[src/rtl/dac_sample_scheduler.sv]
// Paced round-robin arbiter that shares one SPI DAC writer between NUM_REQ sample producers.
// Optional macro DAC_TIMEOUT_EN adds a per-phase handshake timeout and the timeout_err_o port.
module dac_sample_scheduler #(
    parameter int NUM_REQ     = 2,
    parameter int RATE_DIV    = 100,
    parameter int TIMEOUT_CYC = 64
) (
    input  logic                       clk_i,
    input  logic                       reset_ni,
    input  logic                       enable_i,
    input  logic [NUM_REQ-1:0]         req_valid_i,
    input  logic [16*NUM_REQ-1:0]      req_data_i,
    output logic [NUM_REQ-1:0]         req_ready_o,
    output logic [15:0]                dac_data_o,
    output logic                       dac_start_o,
    input  logic                       dac_idle_i,
    output logic                       busy_o,
    output logic [$clog2(NUM_REQ)-1:0] grant_id_o,
    output logic                       tick_overrun_o
`ifdef DAC_TIMEOUT_EN
    ,
    output logic                       timeout_err_o
`endif
);

    localparam int GW = $clog2(NUM_REQ);
    localparam int CW = $clog2(RATE_DIV);
    localparam logic [GW-1:0] LAST_ID  = GW'(NUM_REQ - 1);
    localparam logic [CW-1:0] TICK_MAX = CW'(RATE_DIV - 1);

    if (NUM_REQ < 2 || NUM_REQ > 8 || RATE_DIV < 40 || TIMEOUT_CYC < 2) begin : g_bad_cfg
        $error("dac_sample_scheduler: illegal parameter set");
    end

    typedef enum logic [1:0] {
        IDLE  = 2'd0,
        START = 2'd1,
        BUSY  = 2'd2
    } state_t;

    state_t        r_state;
    state_t        w_state_nxt;
    logic          r_start;
    logic          w_start_nxt;
    logic [15:0]   r_data;
    logic [GW-1:0] r_grant;
    logic [CW-1:0] r_tick_cnt;
    logic          r_pending;
    logic          r_overrun;

    logic          w_wrap;
    logic          w_launch;
    logic          w_found;
    logic [GW-1:0] w_sel;
    logic [15:0]   w_sel_data;

`ifdef DAC_TIMEOUT_EN
    localparam int TW = $clog2(TIMEOUT_CYC);
    localparam logic [TW-1:0] PHASE_MAX = TW'(TIMEOUT_CYC - 1);

    logic [TW-1:0] r_phase;
    logic          r_timeout;
    logic          w_timeout;
`endif

    assign w_wrap   = enable_i && (r_tick_cnt == TICK_MAX);
    assign w_launch = (r_state == IDLE) && r_pending && dac_idle_i && w_found;

    // A tick that wraps while the previous one is still unused is reported as lost,
    // unless that earlier tick is being consumed by a launch in the same cycle.
    always_ff @(posedge clk_i or negedge reset_ni) begin
        if (!reset_ni) begin
            r_tick_cnt <= '0;
            r_pending  <= 1'b0;
            r_overrun  <= 1'b0;
        end else begin
            r_overrun <= 1'b0;
            if (!enable_i) begin
                r_tick_cnt <= '0;
                r_pending  <= 1'b0;
            end else if (w_wrap) begin
                r_tick_cnt <= '0;
                r_pending  <= 1'b1;
                r_overrun  <= r_pending && !w_launch;
            end else begin
                r_tick_cnt <= r_tick_cnt + 1'b1;
                if (w_launch) begin
                    r_pending <= 1'b0;
                end
            end
        end
    end

    // First pass finds the lowest valid index above the last grant; the second pass
    // wraps around to the lowest valid index overall.
    always_comb begin
        w_found = 1'b0;
        w_sel   = r_grant;
        for (int k = 0; k < NUM_REQ; k++) begin
            if (!w_found && req_valid_i[k] && (k > int'(r_grant))) begin
                w_found = 1'b1;
                w_sel   = GW'(k);
            end
        end
        for (int k = 0; k < NUM_REQ; k++) begin
            if (!w_found && req_valid_i[k]) begin
                w_found = 1'b1;
                w_sel   = GW'(k);
            end
        end
    end

    always_comb begin
        w_sel_data  = '0;
        req_ready_o = '0;
        for (int k = 0; k < NUM_REQ; k++) begin
            if (w_sel == GW'(k)) begin
                w_sel_data     = req_data_i[16*k +: 16];
                req_ready_o[k] = w_launch;
            end
        end
    end

    always_comb begin
        w_state_nxt = r_state;
        w_start_nxt = r_start;
`ifdef DAC_TIMEOUT_EN
        w_timeout   = 1'b0;
`endif
        case (r_state)
            IDLE: begin
                if (w_launch) begin
                    w_state_nxt = START;
                    w_start_nxt = 1'b1;
                end
            end
            START: begin
                if (!dac_idle_i) begin
                    w_state_nxt = BUSY;
                    w_start_nxt = 1'b0;
                end
            end
            BUSY: begin
                if (dac_idle_i) begin
                    w_state_nxt = IDLE;
                end
            end
            default: begin
                w_state_nxt = IDLE;
                w_start_nxt = 1'b0;
            end
        endcase
`ifdef DAC_TIMEOUT_EN
        // A stalled handshake abandons the granted sample instead of retrying it.
        if ((r_state != IDLE) && (r_phase == PHASE_MAX)) begin
            w_state_nxt = IDLE;
            w_start_nxt = 1'b0;
            w_timeout   = 1'b1;
        end
`endif
    end

    always_ff @(posedge clk_i or negedge reset_ni) begin
        if (!reset_ni) begin
            r_state <= IDLE;
            r_start <= 1'b0;
            r_data  <= '0;
            r_grant <= LAST_ID;
        end else begin
            r_state <= w_state_nxt;
            r_start <= w_start_nxt;
            if (w_launch) begin
                r_data  <= w_sel_data;
                r_grant <= w_sel;
            end
        end
    end

`ifdef DAC_TIMEOUT_EN
    always_ff @(posedge clk_i or negedge reset_ni) begin
        if (!reset_ni) begin
            r_phase   <= '0;
            r_timeout <= 1'b0;
        end else begin
            r_timeout <= w_timeout;
            if ((w_state_nxt != r_state) || (r_state == IDLE)) begin
                r_phase <= '0;
            end else begin
                r_phase <= r_phase + 1'b1;
            end
        end
    end

    assign timeout_err_o = r_timeout;
`endif

    assign dac_start_o    = r_start;
    assign dac_data_o     = r_data;
    assign grant_id_o     = r_grant;
    assign busy_o         = (r_state != IDLE);
    assign tick_overrun_o = r_overrun;

endmodule

[config.mk]
export PLATFORM = asap7
export DESIGN_NAME = dac_sample_scheduler
export DESIGN_NICKNAME = d
export VERILOG_FILES = /design/src/rtl/dac_sample_scheduler.sv
export SDC_FILE = /design/constraint.sdc
export NUM_CORES = 1
export LEC_CHECK = 0
export BUFFER_PORTS_ARGS = -buffer_cell BUFx3_ASAP7_75t_R
export CORE_MARGIN = 2
export CORE_UTILIZATION = 52
export CORNER = WC
export DETAILED_ROUTE_END_ITERATION = 7
export PLACE_DENSITY = 0.84
export SYNTH_ARGS = -nofsm -noshare
export SYNTH_HDL_FRONTEND = slang
export SYNTH_SLANG_ARGS = --single-unit
[constraint.sdc]
# times in ps, capacitances in fF
create_clock -name clk_i -period 420 [get_ports clk_i]
set_input_delay 0 -clock clk_i [delete_from_list [all_inputs] [get_ports clk_i]]
set_output_delay 0 -clock clk_i [all_outputs]
set_load 5 [all_outputs]
==> results of run 1 <==
[cell families after synthesis]
| kind of cell | Yosys count | synth area share (%) |
|---|---|---|
| flip-flops | 29 | 42.8 |
| AND/OR/NAND/NOR | 67 | 23.4 |
| buffers and inverters | 35 | 9.02 |
| other | 1 | 0.170 |
| XOR/XNOR | 2 | 1.25 |
| AO/OA/AOI/OAI | 40 | 23.3 |
[registers in the layout (all words and copies together) (netlist names)]
| register | count |
|---|---|
| grant_id_o | 1 |
| r_pending | 1 |
| dac_data_o | 16 |
| r_state | 2 |
| r_tick_cnt | 7 |
| dac_start_o | 1 |
| tick_overrun_o | 1 |
[area by class of cell]
type | instances | area, sq um | area share [%]
Tap cell | 50 | 1.46 | 3.84
Clock buffer | 7 | 0.612 | 1.61
Clock inverter | 1 | 0.0729 | 0.192
Tie cell | 29 | 1.27 | 3.34
Timing Repair Buffer | 123 | 9.93 | 26.2
Sequential cell | 29 | 11.0 | 29.0
Inverter | 27 | 1.20 | 3.15
Multi-Input combinational cell | 109 | 12.4 | 32.7
[worst max-delay path, cell delays in order (launching register included)]
cell and delay, ps:
DFFASRHQNx1 106, NAND2x2 23, OR4x1 67, BUFx6f 35, OR3x1 47, INVx1 20, BUFx3 38
[power by group]
part / total (mW) / internal (mW) / switching [mW]
Sequential: 0.0487 / 0.0478 / 0.000788
Clock: 0.0398 / 0.0183 / 0.0215
Combinational: 0.0228 / 0.0130 / 0.00942
Total: 0.111 / 0.0791 / 0.0317
[worst paths after layout]
check,from,end,slack (ps),cells after the start
max,r_state[1],req_ready_o[1],10,6
min,req_data_i[2],dac_data_o[2],5,4
max reg2reg,r_state[1],dac_data_o[3],13,7
min reg2reg,dac_start_o,dac_start_o,82,1
max in group asynchronous,reset_ni,grant_id_o,302,4
min in group asynchronous,reset_ni,r_tick_cnt[3],19,4
[per-layer routing]
| metal | up-vias | part of all wire (%) | track usage [%] |
|---|---|---|---|
| M1 | 847 | - | - |
| M2 | 1099 | 28 | 10.3 |
| M3 | 136 | 52 | 13.4 |
| M4 | 46 | 12 | 3.49 |
| M5 | 0 | 7.0 | 2.88 |
| M6 | 0 | 0 | 0 |
| M7 | - | 0 | 0 |
[synth_stat cells, types with 2 or more instances]
| master | number |
|---|---|
| INVx1 | 26 |
| BUFx6f | 2 |
| NOR2x1 | 8 |
| OR4x1 | 3 |
| BUFx2 | 3 |
| OA31x2 | 16 |
| AND2x2 | 6 |
| DFFASRHQNx1 | 29 |
| NAND2x1 | 24 |
| AOI21x1 | 3 |
| OR3x1 | 3 |
| BUFx12f | 2 |
| AND3x1 | 20 |
| OA21x2 | 19 |
[metrics by stage]
stage	setup slack [ps]	setup TNS (ps)
after floorplan	63.4	0
after global placement	59.9	0
after detailed placement	51.7	0
after CTS	0.777	0
after global routing	-6.57	-11.0
final	9.94	0
[repair_timing]
action                                  CTS  global route
cloned                                    1             0
setup buffers                             3             4
hold buffers                             42            11
hold endpoints to repair                 57            11
pin swaps                                 0             1
resized for setup                         0             1
endpoints found under the setup margin    2            10
==> impl_metrics.ini, run 1 <==
[outcome]
outcome = finished clean

[finish]
finalCoreUtilization_pct = 80.7
layout_common_cells = BUFx2 (67), BUFx3 (61), DFFASRHQNx1 (29), TIEHIx1 (29), INVx1 (26)
final_net_count = 362
final_layout_size_suffix_gt1_share_pct = 54.5
area_growth_syn_to_layout_pct = 47.6
mostFrequentLayoutCell = BUFx2
final_design_area_no_fill_sq_um = 37.9
antenna_cells = 0
fillers = 211
layout.cells.non_filler = 375

[route]
wl_microns = 643
detail_route.iter0.violations = 56
detail_route.drc_violations = 0
vias = 2128
wl_m2_microns = 181
drtPass1Iterations = 4
routed-wl-m4_microns = 78
drt.antenna.violating_nets = 0
m3_length_microns = 337
viasPerCell = 5.67
avgRoutedWirePerCell_microns = 1.71

[hold_path]
min_path_type = in2reg

[logic_synthesis]
synth_cell_type_count = 24
synth_top_area_cell = DFFASRHQNx1
synth_seq_cells = 29
asyncSetResetFlopFracSynth_pct = 100
yosys_warnings = 1
syn-cell-area_sq_um = 25.7
yosysSeqAreaShare_pct = 42.8
cell_count_after_synthesis = 174
synth_top_cell_area_share_pct = 42.8
postSynth.topFlopCell = DFFASRHQNx1
syn_avg_cell_area_sq_um = 0.148
synth_area_leaders = DFFASRHQNx1 (43%), OA31x2 (14%), NAND2x1 (8.2%)

[clock_network]
clock_tree.root_cell = BUFx2
tritoncts = done
cts.path.max_buffers = 2
clock-sinks = 29
h_tree_depth = 2
cts_buffers = 5
clk-insertion-delay-late_ps = 74
worst_setup_hold_path_clk_slew_ps = 44

[grt]
grt_start_max_net_pins = 30
global_route.overflow_total = 0
number_of_global_route_vias_before_repair = 2056
track_usage_pct = 6.17
grt_pass1_wl_microns = 975

[job]
max_cap_viols = 0

[pwr]
cellLeakagePower_nw = 458
total_power_mw = 0.111
power_density_nw_per_um2 = 2930
ir_drop_mv = 1.02

[worst_setup_path]
critPathKind = reg2out
crit_end_element = output pin
worst-path-max-fanout = 3
cp_data_required_time_ps = 420
crit_arrival_ps = 410
start_kind = register

[die]
die_area_sq_um = 122
top_level_ports = 60
chipWidth_microns = 11.0
core_footprint_sq_um = 47.0
floorplan.initialDensity_pct = 54.6
dieHeight_microns = 11.0
core.rowCount = 25

[sta]
clock.fmax_ghz = 2.44
final-hold-violation-count = 0
worst_hold_slack_ps = 4.86
worst-slew-pin-transition_ps = 194
post-route-period-util_pct = 97.6
maxSlewViolCount = 0
rsz0062_at_grt = true
final.setup_skew_ps = 8.00
report.final.setup_viol = 0
max_slew_margin_pct = 39.5
final_period_minus_worst_setup_slack_ps = 410

[placement]
place.detailed.hpwl_microns = 437
gp_congestion = 0.520
placedInstanceArea_sq_um = 32.7
port_buffers = 59
numPlacedInstances = 306
(Power assumes the default switching activity.)
==> run 2: changes to the inputs <==
Settings changed: CAP_MARGIN set to 20, CORE_ASPECT_RATIO set to 0.7.
==> run 2 against run 1 <==
Net effect:
- maximum frequency up 0.83%
- utilization is 2.4 points lower
- critical path depth shrank 1
- die area is 0.75% higher
- non-clock buffer count fell by 10
- sequential power is essentially flat
==> impl_metrics.ini, run 2 (synthesis gave the netlist of run 1 again) <==
[die]
die_area_sq_um = 123
core_footprint_sq_um = 47.2
floorplan.initialDensity_pct = 54.5
chipWidth_microns = 12.4
top_level_ports = 60
core.rowCount = 21
dieHeight_microns = 9.88

[sta]
fin_tns_setup_ps = 0
report.final.setup_viol = 0
setup_ws_ps = 13.3
clock.fmax_ghz = 2.46
final_period_minus_worst_setup_slack_ps = 407
final.setup_skew_ps = 7.24
final-hold-violation-count = 0
post-route-period-util_pct = 96.8
worst-slew-pin-transition_ps = 191
maxSlewViolCount = 0
rsz0062_at_grt = true
max_slew_margin_pct = 40.3
worst_hold_slack_ps = 3.42

[worst_setup_path]
critPathKind = reg2out
start_kind = register
worst-path-max-fanout = 24
crit_arrival_ps = 407
worst-r2r-setup-slack_ps = 24
cp_data_required_time_ps = 420
crit_end_element = output pin
launch_point_of_the_critical_path = r_state[1]
r2r-start = grant_id_o

[clock_network]
cts_buffers = 5
clock_tree.root_cell = BUFx2
clock-sinks = 29
cts.path.max_buffers = 2
tritoncts = done
worst_setup_hold_path_clk_slew_ps = 42
h_tree_depth = 2
clk-insertion-delay-late_ps = 74

[placement]
port_buffers = 59
place.detailed.hpwl_microns = 452
placedInstanceArea_sq_um = 32.6
numPlacedInstances = 299
worst_setup_slack_before_clock_tree_synthesis_ps = 49.9
gp_congestion = 0.537

[finish]
largest_register_ff_count = 16
layout.cells.non_filler = 357
area_growth_syn_to_layout_pct = 43.6
mostFrequentLayoutCell = BUFx3
layout_common_cells = BUFx3 (60), BUFx2 (58), DFFASRHQNx1 (29), TIEHIx1 (29), INVx1 (26)
multi_input_comb_area_sq_um = 12.3
final_layout_size_suffix_gt1_share_pct = 52.7
fillers = 251
final_net_count = 352
final_design_area_no_fill_sq_um = 36.9
antenna_cells = 0
finalCoreUtilization_pct = 78.3
layout.area.seq_sq_um = 11.0

[route]
avgRoutedWirePerCell_microns = 1.76
wl_microns = 628
viasPerCell = 5.97
detail_route.drc_violations = 0
drt.antenna.violating_nets = 0
vias = 2133
drtPass1Iterations = 4
detail_route.iter0.violations = 80

[pwr]
cellLeakagePower_nw = 448
power_density_nw_per_um2 = 2870
total_power_mw = 0.106
ir_drop_mv = 1.46

[grt]
number_of_global_route_vias_before_repair = 2085
global_route.overflow_total = 0
grt_pass1_wl_mm = 1.02
grt_start_max_net_pins = 30
track_usage_pct = 6.39

[hold_path]
holdCritStartpoint = req_data_i[22]
min_path_type = in2reg

[outcome]
outcome = finished clean

[job]
max_cap_viols = 0
-- run 2: layout make-up --
type                            count  area share [%]
Clock buffer                        8            1.58
Tap cell                           42            3.32
Tie cell                           29            3.44
Timing Repair Buffer              113            25.2
Inverter                           27            3.24
Multi-Input combinational cell    109            33.4
Sequential cell                    29            29.8
-- run 2: per-layer routing --
metal	vias to the layer above	GRT usage, %	wire length, microns
M7	-	0	0
M4	43	3.31	79
M5	0	3.11	40
M1	827	-	-
M3	159	12.0	297
M2	1104	13.1	211
M6	0	0	0
-- run 2: final timing paths --
check                                      end  cells past startpoint
worst max-delay path            req_ready_o[0]                      5
worst min-delay path             dac_data_o[6]                      4
worst max register to register  dac_data_o[12]                      5
worst min register to register     dac_start_o                      1
max in group asynchronous           grant_id_o                      4
min in group asynchronous        r_tick_cnt[2]                      4
-- run 2: critical path, stage by stage (launching register included) --
cell and delay (ps):
DFFASRHQNx1 107, NAND2x2 23, OR4x1 62, BUFx5 68, AOI21x1 28, BUFx3 41
-- run 2: timing repair --
| item | 4_1_cts | 5_1_grt |
|---|---|---|
| gates resized for setup | 3 | 1 |
| hold buffers | 42 | 5 |
| pin swaps | 0 | 1 |
| endpoints found under the setup margin | 2 | 7 |
| endpoints found under the hold margin | 57 | 5 |
| setup buffers | 3 | 0 |
-- run 2: power by group --
part / switching, mW / internal (mW) / total (mW) / leakage, nW
Combinational: 0.00905 / 0.0123 / 0.0217 / 366
Clock: 0.0207 / 0.0148 / 0.0355 / 7.54
Sequential: 0.000804 / 0.0479 / 0.0487 / 75.0
==> run 3: changes to the inputs <==
--- a/config.mk
+++ b/config.mk
@@ -12,4 +12,6 @@
 export CORE_UTILIZATION = 52
 export CORNER = WC
+export CTS_BUF_LIST = BUFx16f_ASAP7_75t_R
+export CTS_CLUSTER_DIAMETER = 15
 export DETAILED_ROUTE_END_ITERATION = 7
 export PLACE_DENSITY = 0.84
==> constraint.sdc (replaced) <==
# times in ps, capacitances in fF
create_clock -name clk_i -period 420 [get_ports clk_i]
set_input_delay 42 -clock clk_i [delete_from_list [all_inputs] [get_ports clk_i]]
set_output_delay 42 -clock clk_i [all_outputs]
set_load 5 [all_outputs]
==> run 3 against run 2 <==
Net effect:
- sequential cell count did not move
- sequential share of layout area increased by 1.9 points
- utilization shrank 4.8 points
- maximum frequency fell by 0.71%
- sequential power up 2%
- clock skew fell by 4.0 ps
- first-iteration DRC count up 6.3%
- power increased by 54%
- combinational power down 18%
- worst hold slack improved by 0.15 ps
- global-route usage fell by 0.51 points
- routed wire length decreased by 6.4%
- critical path type unchanged
- critical endpoint unchanged
==> impl_metrics.ini, run 3 (synthesis gave the netlist of run 1 again) <==
[clock_network]
tritoncts = done
clk-insertion-delay-late_ps = 55
cts_buffers = 5
cts.path.max_buffers = 2
worst_setup_hold_path_clk_slew_ps = 14
cts_hold_buffers = 0
clock-sinks = 29
h_tree_depth = 2
clock_tree.root_cell = BUFx16f

[pwr]
cellLeakagePower_nw = 421
switching_share_pct = 23.6
power.clock.fraction_pct = 58.7
power.internal_mw = 0.124
ir_drop_mv = 3.16
pwr-share-seq_pct = 30.4
fraction_of_power_consumed_by_combinational_cells_pct = 10.9
netSwitchingPower_mw = 0.0384
power_density_nw_per_um2 = 4700
total_power_mw = 0.163

[sta]
post-route-period-util_pct = 97.5
setup_ws_ps = 10.4
max_slew_margin_pct = 43.2
worst-slew-pin-transition_ps = 182
final-hold-violation-count = 0
final_period_minus_worst_setup_slack_ps = 410
report.final.setup_viol = 0
maxSlewViolCount = 0
worst_hold_slack_ps = 3.57
final.setup_skew_ps = 3.24
rsz0062_at_grt = false
fin_tns_setup_ps = 0
clock.fmax_ghz = 2.44

[worst_setup_path]
crit_arrival_ps = 368
r2r-start = r_state[1]
critPathKind = reg2out
worst_r2r_endpoint = tick_overrun_o
cp_data_required_time_ps = 378
crit_end_element = output pin
reg2reg_depth = 5
worst-r2r-setup-slack_ps = 47
worst-path-max-fanout = 12
endpoint = req_ready_o[0]
launch_point_of_the_critical_path = r_state[1]
start_kind = register

[route]
detail_route.drc_violations = 0
detail_route.iter0.violations = 85
viasPerCell = 6.09
wl_microns = 588
drtPass1Iterations = 2
avgRoutedWirePerCell_microns = 1.90
vias = 1882
drt.antenna.violating_nets = 0

[placement]
port_buffers = 59
place.detailed.hpwl_microns = 446
gp_congestion = 0.536
worst_setup_slack_before_clock_tree_synthesis_ps = 34.1
placedInstanceArea_sq_um = 32.5

[grt]
global_route.overflow_total = 0
grt_start_max_net_pins = 30
track_usage_pct = 5.88
grt_pass1_wl_microns = 927
number_of_global_route_vias_before_repair = 1867

[die]
core.rowCount = 21
dieHeight_microns = 9.88
core_footprint_sq_um = 47.2
chipWidth_microns = 12.4
floorplan.initialDensity_pct = 54.5
die_area_sq_um = 123
top_level_ports = 60

[finish]
largest_register_ff_count = 16
mostFrequentLayoutCell = BUFx3
antenna_cells = 0
final_layout_size_suffix_gt1_share_pct = 44.2
final_net_count = 304
final_design_area_no_fill_sq_um = 34.6
layout_common_cells = BUFx3 (59), DFFASRHQNx1 (29), TIEHIx1 (29), INVx1 (26), NAND2x1 (24)
area_growth_syn_to_layout_pct = 34.8

[job]
max_cap_viols = 0

[hold_path]
min_path_type = in2async

[outcome]
outcome = finished clean
-- run 3: cell types whose count changed in the layout (fill, tap and decap cells not counted) --
| cell | delta |
|---|---|
| BUFx5 | -1 |
| AND2x2 | -1 |
| BUFx3 | -1 |
| BUFx4 | +1 |
| AND2x4 | +1 |
| INVx3 | +2 |
| BUFx16f | +5 |
| BUFx6f | -2 |
| BUFx2 | -54 |
| INVx2 | +1 |
| BUFx10 | +1 |
-- run 3: cell type report --
| cell class | count | area (sq um) |
|---|---|---|
| sequential | 29 | 11.0 |
| fill | 247 | 12.5 |
| inverter | 27 | 1.20 |
| tie | 29 | 1.27 |
| clock inverter | 3 | 0.204 |
| clock buffer | 5 | 1.60 |
| multi-input combinational | 109 | 12.4 |
| timing repair buffer | 65 | 5.76 |
| tap | 42 | 1.22 |
-- run 3: critical path, cell delays in order (launching register included) --
cell and delay [ps]:
DFFASRHQNx1 98, NAND2x2 23, OR4x1 70, BUFx10 52, AOI21x1 22, BUFx3 43
-- run 3: power groups by stage --
stage	clock (mW)	sequential, mW	combinational (mW)
6_report	0.0957	0.0495	0.0178
5_1_grt	0.0978	0.0495	0.0187
4_1_cts	0.0958	0.0495	0.0178
3_5_place_dp	0	0.0502	0.0177
3_3_place_gp	0	0.0502	0.0175
2_1_floorplan	0	0.0501	0.00926
-- run 3: how the worst min path moves through the flow --
| stage | from | slack (ps) | depth (start not counted) | endpoint |
|---|---|---|---|---|
| 6_report | reset_ni | 4 | 1 | r_tick_cnt[3] |
| 5_1_grt | dac_idle_i | 5 | 2 | r_state[1] |
| 4_1_cts | dac_idle_i | 5 | 2 | r_state[1] |
| 3_5_place_dp | dac_idle_i | 64 | 2 | r_state[1] |
| 3_3_place_gp | dac_idle_i | 64 | 2 | r_state[1] |
| 2_1_floorplan | reset_ni | -0.8 | 0 | grant_id_o |
-- run 3: metrics by stage --
stage                     cells  utilization (%)
after global routing        309             73.5
after CTS                   308             73.0
after global placement      298             68.9
after detailed placement    298             68.9
final                       309             73.5
after floorplan             202                -
-- run 3: timing repair --
action | in CTS | in global routing
gates resized for setup | 0 | 2
pin swaps | 0 | 1
setup buffers | 2 | 0
gates cloned | 0 | 1
endpoints found under the setup margin | 1 | 2
-- run 3: layer usage --
| layer | up-vias | global-route usage [%] | wire [microns] |
|---|---|---|---|
| M6 | 0 | 0 | 0 |
| M2 | 993 | 12.1 | 214 |
| M5 | 0 | 2.97 | 42 |
| M1 | 731 | - | - |
| M4 | 43 | 3.63 | 68 |
| M7 | - | 0 | 0 |
| M3 | 115 | 10.5 | 263 |
